File: config.mk
export PLATFORM = asap7
export DESIGN_NAME = core_debug_regs
export DESIGN_NICKNAME = d
export VERILOG_FILES = /design/src/rtl/core_debug_regs.sv
export SDC_FILE = /design/constraint.sdc
export NUM_CORES = 1
export LEC_CHECK = 0
export ABC_CLOCK_PERIOD_IN_PS = 802
export BUFFER_PORTS_ARGS = -buffer_cell BUFx2_ASAP7_75t_R
export CORE_MARGIN = 3
export CORE_UTILIZATION = 55
export CORNER = TC
export DETAILED_ROUTE_END_ITERATION = 8
export GPL_ROUTABILITY_DRIVEN = 0
export PLACE_DENSITY = 0.77
export SYNTH_ARGS = -nofsm -noshare
export SYNTH_HDL_FRONTEND = slang
export SYNTH_SLANG_ARGS = --single-unit
File: constraint.sdc
# times in ps, capacitances in fF
create_clock -name clk -period 802 [get_ports clk]
set_input_delay 120.3 -clock clk [delete_from_list [all_inputs] [get_ports clk]]
set_output_delay 120.3 -clock clk [all_outputs]
set_load 0.5 [all_outputs]
File: src/rtl/core_debug_regs.sv
// core_debug_regs: run control, step counter and perf counters on two register ports.
// Define CORE_DBG_EVENT_CNT_EN to build the per-event counters.
module core_debug_regs #(
  parameter int NUM_EVENTS = 4,
  parameter int CNT_WIDTH  = 48
) (
  input  logic                  clk,
  input  logic                  reset,
  input  logic                  retire,
  input  logic [NUM_EVENTS-1:0] event_in,
  output logic                  core_run,
  output logic                  halted,
  input  logic [5:0]            s1_address,
  input  logic                  s1_read,
  output logic [31:0]           s1_readdata,
  input  logic                  s1_write,
  input  logic [31:0]           s1_writedata,
  input  logic [5:0]            s2_address,
  input  logic                  s2_read,
  output logic [31:0]           s2_readdata,
  input  logic                  s2_write,
  input  logic [31:0]           s2_writedata
);

  localparam logic [5:0] A_CTRL  = 6'd0;
  localparam logic [5:0] A_STAT  = 6'd1;
  localparam logic [5:0] A_STEPS = 6'd2;
  localparam logic [5:0] A_CYC_L = 6'd3;
  localparam logic [5:0] A_CYC_H = 6'd4;
  localparam logic [5:0] A_INS_L = 6'd5;
  localparam logic [5:0] A_INS_H = 6'd6;

  localparam logic [CNT_WIDTH-1:0] ONE = CNT_WIDTH'(1);

  logic                 mode_q;
  logic                 halt_q;
  logic                 done_q;
  logic [31:0]          steps_q;
  logic [CNT_WIDTH-1:0] cycle_q;
  logic [CNT_WIDTH-1:0] instret_q;
  logic [63:0]          cyc64;
  logic [63:0]          ins64;

  logic [5:0]  addr     [2];
  logic        rd       [2];
  logic [31:0] rdata_q  [2];
  logic [31:0] shadow_q [2];
  logic [31:0] rmux     [2];
  logic [31:0] hmux     [2];
  logic        lo_hit   [2];

  logic        w1_ctrl;
  logic        w2_ctrl;
  logic        w1_steps;
  logic        w2_steps;
  logic        wr_ctrl;
  logic        wr_steps;
  logic        cnt_clr;
  logic [2:0]  ctrl_wd;
  logic [31:0] steps_wd;

  assign addr[0] = s1_address;
  assign addr[1] = s2_address;
  assign rd[0]   = s1_read;
  assign rd[1]   = s2_read;

  assign s1_readdata = rdata_q[0];
  assign s2_readdata = rdata_q[1];

  assign core_run = !halt_q && (!mode_q || steps_q != 32'd0);
  assign halted   = !core_run;

  assign cyc64 = 64'(cycle_q);
  assign ins64 = 64'(instret_q);

  assign w1_ctrl  = s1_write && s1_address == A_CTRL;
  assign w2_ctrl  = s2_write && s2_address == A_CTRL;
  assign w1_steps = s1_write && s1_address == A_STEPS;
  assign w2_steps = s2_write && s2_address == A_STEPS;

  // s2 (JTAG) wins when both ports hit the same register
  assign wr_ctrl  = w1_ctrl || w2_ctrl;
  assign wr_steps = w1_steps || w2_steps;
  assign ctrl_wd  = w2_ctrl ? s2_writedata[2:0] : s1_writedata[2:0];
  assign steps_wd = w2_steps ? s2_writedata : s1_writedata;
  assign cnt_clr  = wr_ctrl && ctrl_wd[2];

  always_ff @(posedge clk) begin
    if (reset) begin
      mode_q  <= 1'b0;
      halt_q  <= 1'b0;
      done_q  <= 1'b0;
      steps_q <= '0;
    end else begin
      if (wr_ctrl) begin
        mode_q <= ctrl_wd[0];
        halt_q <= ctrl_wd[1];
      end
      if (wr_steps) begin
        steps_q <= steps_wd;
        done_q  <= 1'b0;
      end else if (core_run && mode_q) begin
        steps_q <= steps_q - 32'd1;
        if (steps_q == 32'd1) done_q <= 1'b1;
      end
    end
  end

  always_ff @(posedge clk) begin
    if (reset || cnt_clr) begin
      cycle_q   <= '0;
      instret_q <= '0;
    end else if (core_run) begin
      cycle_q <= cycle_q + ONE;
      if (retire) instret_q <= instret_q + ONE;
    end
  end

`ifdef CORE_DBG_EVENT_CNT_EN
  logic [CNT_WIDTH-1:0] evt_q   [NUM_EVENTS];
  logic [63:0]          evt_ext [16];
  logic [3:0]           eidx    [2];
  logic                 evt_hit [2];

  always_comb begin
    for (int i = 0; i < 16; i++) evt_ext[i] = '0;
    for (int i = 0; i < NUM_EVENTS; i++) evt_ext[i] = 64'(evt_q[i]);
  end

  // addresses 8..31 map to event pairs; index = addr/2 - 4
  for (genvar p = 0; p < 2; p++) begin : g_eidx
    assign eidx[p]    = addr[p][4:1] - 4'd4;
    assign evt_hit[p] = !addr[p][5] && (addr[p][4] || addr[p][3])
                        && (int'(eidx[p]) < NUM_EVENTS);
  end

  always_ff @(posedge clk) begin
    for (int i = 0; i < NUM_EVENTS; i++) begin
      if (reset || cnt_clr) evt_q[i] <= '0;
      else if (core_run && event_in[i]) evt_q[i] <= evt_q[i] + ONE;
    end
  end
`else
  logic unused_evt;
  assign unused_evt = ^event_in;
`endif

  always_comb begin
    for (int p = 0; p < 2; p++) begin
      rmux[p]   = '0;
      hmux[p]   = '0;
      lo_hit[p] = 1'b0;
      case (addr[p])
        A_CTRL:  rmux[p] = {30'd0, halt_q, mode_q};
        A_STAT:  rmux[p] = {29'd0, done_q, halted, core_run};
        A_STEPS: rmux[p] = steps_q;
        A_CYC_L: begin
          rmux[p]   = cyc64[31:0];
          hmux[p]   = cyc64[63:32];
          lo_hit[p] = 1'b1;
        end
        A_CYC_H: rmux[p] = shadow_q[p];
        A_INS_L: begin
          rmux[p]   = ins64[31:0];
          hmux[p]   = ins64[63:32];
          lo_hit[p] = 1'b1;
        end
        A_INS_H: rmux[p] = shadow_q[p];
        default: ;
      endcase
`ifdef CORE_DBG_EVENT_CNT_EN
      if (evt_hit[p]) begin
        if (addr[p][0]) begin
          rmux[p] = shadow_q[p];
        end else begin
          rmux[p]   = evt_ext[eidx[p]][31:0];
          hmux[p]   = evt_ext[eidx[p]][63:32];
          lo_hit[p] = 1'b1;
        end
      end
`endif
    end
  end

  always_ff @(posedge clk) begin
    for (int p = 0; p < 2; p++) begin
      if (reset) begin
        rdata_q[p]  <= '0;
        shadow_q[p] <= '0;
      end else if (rd[p]) begin
        rdata_q[p] <= rmux[p];
        if (lo_hit[p]) shadow_q[p] <= hmux[p];
      end
    end
  end

endmodule

[Word-level counts from Yosys, hierarchy flattened]
Memory sizes are Yosys's and may differ from the RTL's.
Cells that the tools add are included.
Cells by class
  $mul: 0
  div/mod/pow operators: 0
  $add $sub $neg: 3
  magnitude comparators: 0
  shifts and indexed selects: 0
  bitwise gates (word level): 4
  eq/ne operators: 13
  mux-type cells: 30
  reductions and logical operators: 25
Operator list (count)
  $pmux W32 S6: 2
  $mux W32: 5
  $add A48 B1 Y48 const B: 2
  $pmux W16 S2: 2
  $eq A6 B3 Y1 const B: 6
  $eq A32 B1 Y1 const B: 1
  $mux W16: 2
  $reduce_bool A32 Y1: 1
  $sub A32 B1 Y32 const B: 1
  $eq A6 B2 Y1 const B: 4
  $mux W1: 18
  $eq A6 B1 Y1 const B: 2
  $logic_not A6 Y1: 2
  $reduce_or A2 Y1: 5
  $logic_and A1 B1 Y1: 7
  $logic_or A1 B1 Y1: 4
  $or A1 B1 Y1: 4
  $reduce_and A2 Y1: 2
  $logic_not A1 Y1: 3
  $mux W3: 1
  $reduce_bool A2 Y1: 1
Storage, ports and cells
  bits in latches: 0
  memory bits (read-only): 0
  output and inout port bits: 66
  input bits: 87
  RAM bits: 96
  bits in registers: 131
  memories: 2
Memory list
  rdata_q: depth 2, bits a word 32, read ports 2, clocked after memory_dff 0, write ports 2, line 46  | logic [31:0] rdata_q [2];
  shadow_q: depth 2, bits a word 16, read ports 2, clocked after memory_dff 0, write ports 2, line 47  | logic [31:0] shadow_q [2];

[Longest topological paths before layout]
Gate-level depths: netlist of run 1.
  depth after elaboration: 8
  depth in mapped cells: 9

[Least setup slack after synthesis of run 1]
No wires, ideal clock.
  kind: register -> output
  start point: register steps_q[0]
  end point: output halted
  arrival time: 270.7 ps
  stages on the path, launching flop included: 8
  data required time: 681.7 ps
  slack: 411.0 ps
  cells stage by stage: DFFHQNx1 BUFx2 AND4x1 NAND2x1 OR5x1 BUFx2 NAND2x2 BUFx3
Between the ends
  cells in the longest elaborated chain, start to end: 4
Ends and longest elaborated chain
  from (decl): line 38  | logic [31:0] steps_q;
  from (signal assigned): line 100  | steps_q <= steps_wd;
  from (signal assigned): line 103  | steps_q <= steps_q - 32'd1;
  $reduce_bool A32 Y1: line 70  | assign core_run = !halt_q && (!mode_q || steps_q != 32'd0);
  $logic_or A1 B1 Y1: line 70
  $logic_and A1 B1 Y1: line 70
  $logic_not A1 Y1: line 71  | assign halted = !core_run;
  to (decl): line 12  | output logic halted,
Every way passes these cells.

[Worst setup path in the final report of run 1]
  start point: register steps_q[0]
  end point: output core_run
Between the ends
  cells in the longest elaborated chain, start to end: 3
Ends and longest elaborated chain
  $reduce_bool A32 Y1: line 70
  $logic_or A1 B1 Y1: line 70
  $logic_and A1 B1 Y1: line 70
  to (decl): line 11  | output logic core_run,
Every way passes these cells.

==> impl_results.md, run 1 <==
- Clock root buffer master: BUFx4
- Crit start category: flip-flop
- Finished Layout Cells: about 1600
- Minimum setup slack among reg-to-reg paths: 308 ps
- Critical Path End Type: output pin
- Synth cell count leaders: 227 x DFFHQNx1, 110 x INVx1, 106 x BUFx2, 93 x OAI22x1, 78 x AND2x2
- CP arrival: between 400 and 500 ps
- Power, Total: approximately 0.00068 W
- Critical path's largest stage delay: about 84 ps
- Max-cap violations: 0
- CP max stage cell: DFFHQNx1
- Final max-slew violation count: 0
- Num CTS Buffers: 27
- Reg2Reg Capture Point: steps_q[1]
- # hold bufs at CTS: 0
- Post-synth top area share: 0.355
- GR Overflow Total: 0
- M3 WL: approximately 2400 um
- Core ar.: about 330 sq um
- I/O pin total: between 150 and 200
- Leak: roughly 190 nW
- Logic depth of the worst register-to-register path: 6
- Syn_area_per_cell: around 0.14 sq um
- Setup violators final: 0
- Maximum vdd ir drop: around 0.0012 V
- Wirelength, routed: about 5200 um
- Cell Pwr Density: 3420 nW/um^2
- Yosys Warn Count: 1
- Cells after DPL: approximately 1500
- Largest net degree at the start of global routing: between 60 and 70
- Clock buffer depth: 3
- Crit Path Max Fanout: 15
- Clk sink count: about 230
- I/O Buffers: 148
- Hold Startpoint: s2_writedata[31]
- WHS Path Cells: 3
- Post-CTS resize count: 0
- Vias in the first global route: approximately 13000
- Worst-skew pair later-pin latency: between 100 and 150 ps
- DRT Pass-1 Iters: 4
- Fin area: 200 sq um
- Drt drc: 0
- Rel. slew slack: 0.159
- Post-DR vias/cell: between 9 and 10
- Tot GR Track Use: 0.0986
- Final worst path period share: 0.771
- Worst Tran Pin Value: between 200 and 300 ps
- Fraction of layout cells with a size suffix above 1: 0.398
- Dpl hpwl: roughly 3700 um
- Peak Freq: 1.62 GHz
- Synth area leaders: DFFHQNx1 36%, OAI22x1 7.3%, OA222x2 6.0%, XOR2x2 4.4%, OR4x1 4.2%
- Starting DRT DRC Count: ~440
- Setup clock skew after layout: between 10 and 15 ps
- Starting density of the core: 0.561
- Hold WC Path Type: primary input to flip-flop
- Worst hold endpoint: steps_q[31]
- Most frequent cell after synthesis: DFFHQNx1
- Post-CTS Setup Bufs: 0
- Yosys reg bits: between 200 and 250
- Vias: between 10000 and 15000
- Clock transition at the registers of the reported paths: between 20 and 25 ps
- CP required: approximately 680 ps
- Area after DPL: just under 200 sq um
- H-Tree Depth: 1
- WL M4: ~800 um
- Syn_nets: 1445
- Yosys cell types: 43
- Die area: 596 sq um
- First-pass GRT wire length: 7530 um
- Ant diodes: 0
- Final hold vios: 0
- Synth area leader: DFFHQNx1
- CTS tree: done
- CP Cell Sequence: AND4x1, NAND2x1, OR5x1, NAND2x2, INVx2, BUFx2
- Layout Nets: ~1500
- Mapped Area: approximately 190 sq um
- Outcome: completed
- Number of cell rows: 67
- DIE WIDTH: 24.4 um
- Setup_tns: 0 ps
- Main synth FF type: DFFHQNx1
- Final ANT Viol Nets: 0
- WL/cell: approximately 3.3 um
- Area grow syn2layout: 7.34%
- R2R Path Start: steps_q[0]
- Ys async rst share: 0
- Die height: between 20 and 25 um
- Minimum clock period: approximately 620 ps
- RSZ-0062 raised after global routing: false
- M2 Wirelength: around 1700 um
- Syn Inst Count: 1358
- CP Class: flip-flop to output pin
- Seq/Total Area, Yosys: 0.355
==> kinds of logic after synthesis <==
logic type,count (synthesis),share of synthesized area
xor+xnor,68,0.0585
buf+inv,229,0.0737
compound gates,381,0.279
flops,227,0.355
simple gates,453,0.234
==> power breakdown <==
group | internal (W) | switching, W
logic | 0.0000295 | 0.0000367
registers | 0.000339 | 0.00000415
clock network | 0.000150 | 0.000125
total | 0.000518 | 0.000165
==> cells in the final DEF, fill, tap and decap left out, drive strengths merged, types with 14 or more instances in the layout <==
master | Yosys | layout
OR2 | 21 | 21
OR4 | 79 | 79
OA22 | 34 | 34
OA222 | 64 | 64
OR3 | 78 | 78
OAI22 | 93 | 93
XOR2 | 51 | 51
OAI21 | 27 | 27
NAND2 | 34 | 34
OR5 | 49 | 49
AND2 | 79 | 79
AO222 | 15 | 15
INV | 111 | 113
AO221 | 14 | 14
BUF | 118 | 206
DFFHQN | 227 | 227
AND4 | 25 | 25
OA21 | 53 | 53
XNOR2 | 17 | 17
AND3 | 59 | 59
AO21 | 32 | 32
NOR2 | 15 | 15
OA211 | 24 | 24
==> layout make-up <==
cell class | count | area, sq um
repair buffers | 160 | 11.9
flip-flops and latches | 227 | 66.2
multi-input cells | 902 | 106
clock inverters | 2 | 0.146
clock buffers | 46 | 6.59
inverters | 111 | 4.87
well taps | 134 | 3.91
fillers | 1686 | 132
==> state kept, by name, summed over array words and instances, names as in the netlist <==
name       count
mode_q         1
cycle_q       48
rdata_q       64
instret_q     48
halt_q         1
done_q         1
steps_q       32
shadow_q      32
==> metal layers <==
metal	vias to the layer above	part of all wire	track usage
M3	1344	0.47	0.195
M4	170	0.16	0.0384
M1	5350	-	-
M6	0	0	0
M5	0	0.053	0.0304
M7	-	0	0
M2	8030	0.32	0.216
==> critical path, delay by kind of cell, from the launching register on <==
family / cells / cell delay, ps
buf+inv: 2 / 69
simple gates: 4 / 229
flops: 1 / 84
==> metrics by stage <==
| stage | hold slack [ps] | worst slack (ps) | utilization |
|---|---|---|---|
| after floorplan | 50.2 | 411 | - |
| after global placement | 51.4 | 224 | 0.582 |
| after detailed placement | 51.9 | 220 | 0.582 |
| after CTS | 40.9 | 189 | 0.602 |
| after global routing | 39.3 | 165 | 0.602 |
| final | 43.2 | 184 | 0.602 |
==> worst max-delay path by stage <==
stage             startpoint           to  slack [ps]  depth (start not counted)
3_5_place_dp   s2_address[2]  steps_q[29]         220                          7
3_3_place_gp   s2_address[2]  steps_q[24]         224                          7
5_1_grt           steps_q[1]     core_run         165                          6
6_report          steps_q[0]     core_run         184                          6
4_1_cts           steps_q[1]     core_run         189                          6
2_1_floorplan     steps_q[0]       halted         411                          7
(Power assumes the default switching activity.)
==> run 2: changes to the inputs <==
==> config.mk (replaced) <==
export PLATFORM = asap7
export DESIGN_NAME = core_debug_regs
export DESIGN_NICKNAME = d
export VERILOG_FILES = /design/src/rtl/core_debug_regs.sv
export SDC_FILE = /design/constraint.sdc
export NUM_CORES = 1
export LEC_CHECK = 0
export ABC_CLOCK_PERIOD_IN_PS = 520
export BUFFER_PORTS_ARGS = -buffer_cell BUFx2_ASAP7_75t_R
export CORE_MARGIN = 3
export CORE_UTILIZATION = 54
export CORNER = TC
export DETAILED_ROUTE_END_ITERATION = 8
export GPL_ROUTABILITY_DRIVEN = 0
export PLACE_DENSITY = 0.79
export SYNTH_ARGS = -nofsm -noshare
export SYNTH_HDL_FRONTEND = slang
export SYNTH_SLANG_ARGS = --single-unit
==> constraint.sdc (replaced) <==
# times in ps, capacitances in fF
create_clock -name clk -period 520 [get_ports clk]
set_input_delay 78 -clock clk [delete_from_list [all_inputs] [get_ports clk]]
set_output_delay 78 -clock clk [all_outputs]
set_load 0.5 [all_outputs]
==> run 2 against run 1 <==
  * Register-to-register slack got worse by 200 ps
  * First-iteration DRC count rose by 32%
  * Die area rose by 1.4%
==> impl_results.md, run 2 (synthesis results as in run 1) <==
- Crit start category: flip-flop
- CP arrival: 428 ps
- Vias: approximately 15000
- Die height: ~25 um
- Final hold vios: 0
- RSZ-0062 raised after global routing: false
- WL/cell: roughly 3.2 um
- Tot GR Track Use: 0.0963
- DRT Pass-1 Iters: 4
- Post-CTS Setup Bufs: 0
- Rel. slew slack: 0.208
- Clock buffer depth: 3
- Ant diodes: 0
- Largest net degree at the start of global routing: 98
- Clock transition at the registers of the reported paths: roughly 16 ps
- Starting density of the core: 0.556
- Setup clock skew after layout: 8.07 ps
- M2 Wirelength: approximately 1700 um
- Sequential Area: roughly 66 sq um
- Cells after DPL: 1544
- Most common library cell in the layout ignoring fill and taps: DFFHQNx1
- Final ANT Viol Nets: 0
- Max-cap violations: 0
- CP Class: flip-flop to output pin
- Worst Tran Pin Value: 254 ps
- CP delay by family, top: simple AND/OR/NAND/NOR gates
- Wirelength, routed: 5140 um
- Critical path's largest stage delay: 81 ps
- Maximum vdd ir drop: between 0.0015 and 0.002 V
- First-pass GRT wire length: about 7600 um
- Clock root buffer master: BUFx4
- Hold WC Path Type: primary input to flip-flop
- Setup violators final: 0
- Final max-slew violation count: 0
- H-Tree Depth: 1
- Drt drc: 0
- Post-DR vias/cell: ~9.3
- Largest regs: rdata_q (64), cycle_q (48), instret_q (48)
- Critical Path End Type: output pin
- Die area: 604 sq um
- I/O pin total: between 150 and 200
- CP Cell Sequence: AND4x2, NAND2x1, OR5x2, NAND2x2, BUFx3, BUFx2
- I/O Buffers: approximately 150
- CTS tree: done
- Cell Pwr Density: between 5000 and 6000 nW/um^2
- Worst path buffer plus inverter count: 2
- Fraction of layout cells with a size suffix above 1: 0.414
- Multi-input gate area: 106 sq um
- GR Overflow Total: 0
- Area grow syn2layout: 8.73%
- Starting DRT DRC Count: between 500 and 600
- Outcome: completed
- Core ar.: 335 sq um
- Num CTS Buffers: 28
- CP required: 442 ps
- Power, Total: approximately 0.0011 W
- Layout Nets: between 1500 and 2000
- Hold Slack: ~6.5 ps
- Fillers: around 1700
- Vias in the first global route: about 13000
- Finished Layout Cells: around 1600
- Number of cell rows: 67
- Clk sink count: 227
- WL M4: about 810 um
- Most frequent cells in the layout: 218 x DFFHQNx1, 155 x BUFx2, 110 x INVx1, 93 x OAI22x1, 78 x AND2x2
- Leak: between 150 and 200 nW
- Final worst path period share: 0.973
- CP max stage cell: DFFHQNx1
- Max FFs per register: 64
- Peak Freq: roughly 2.0 GHz
- Crit Path Max Fanout: 14
- Minimum clock period: roughly 510 ps
- DIE WIDTH: around 25 um
- Worst-skew pair later-pin latency: 102 ps
- M3 WL: ~2400 um
- Setup_tns: 0 ps
- Biggest register: rdata_q
- Dpl hpwl: about 3700 um
[run 2: worst reg2reg max path: stages, from the launching register on]
cell and delay, ps:
DFFHQNx1 75, OR4x1 61, OR4x2 66, OR4x1 74, OR5x1 68, XOR2x2 41, AND2x4 18
[run 2: repair_timing]
item / 4_1_cts / 5_1_grt
hold buffers: 2 / 0
endpoints found under the setup margin: 1 / 1
hold endpoints to repair: 1 / 0
gates resized for setup: 4 / 9
[run 2: cell type report]
cell class,instances,area share
sequential,227,0.327
clock buffer,50,0.0383
inverter,111,0.0240
timing repair buffer,172,0.0652
clock inverter,1,0.000360
tap,134,0.0193
multi-input combinational,902,0.526
[run 2: layer usage]
layer | GRT usage | vias up | part of all wire
M1 | - | 5378 | -
M2 | 0.214 | 7936 | 0.33
M3 | 0.185 | 1360 | 0.47
M4 | 0.0384 | 215 | 0.16
M5 | 0.0326 | 6 | 0.050
M6 | 0 | 0 | 0
M7 | 0 | - | 0
[run 2: path summary, 6_finish.rpt]
kind / depth (start not counted) / end / slack, ps / startpoint
hold reg to reg: 1 / rdata_q[0][17] / 52 / rdata_q[0][17]
setup / recovery: 6 / halted / 14 / steps_q[24]
hold / removal: 3 / steps_q[30] / 6 / s2_writedata[30]
setup reg to reg: 6 / instret_q[46] / 105 / instret_q[0]
[run 2: power breakdown]
| part | switching [W] | internal, W | total (W) |
|---|---|---|---|
| Combinational | 0.0000568 | 0.0000462 | 0.000103 |
| Sequential | 0.00000631 | 0.000523 | 0.000529 |
| Clock | 0.000196 | 0.000278 | 0.000474 |
| Total | 0.000259 | 0.000847 | 0.00111 |
[run 2: metrics by stage]
stage               utilization  setup WS [ps]  cell area [sq um]
floorplan                     -            157                186
global placement          0.580           82.2                194
detailed placement        0.580           82.3                194
CTS                       0.604           6.65                202
global route              0.605           1.26                203
finish                    0.605           13.8                203
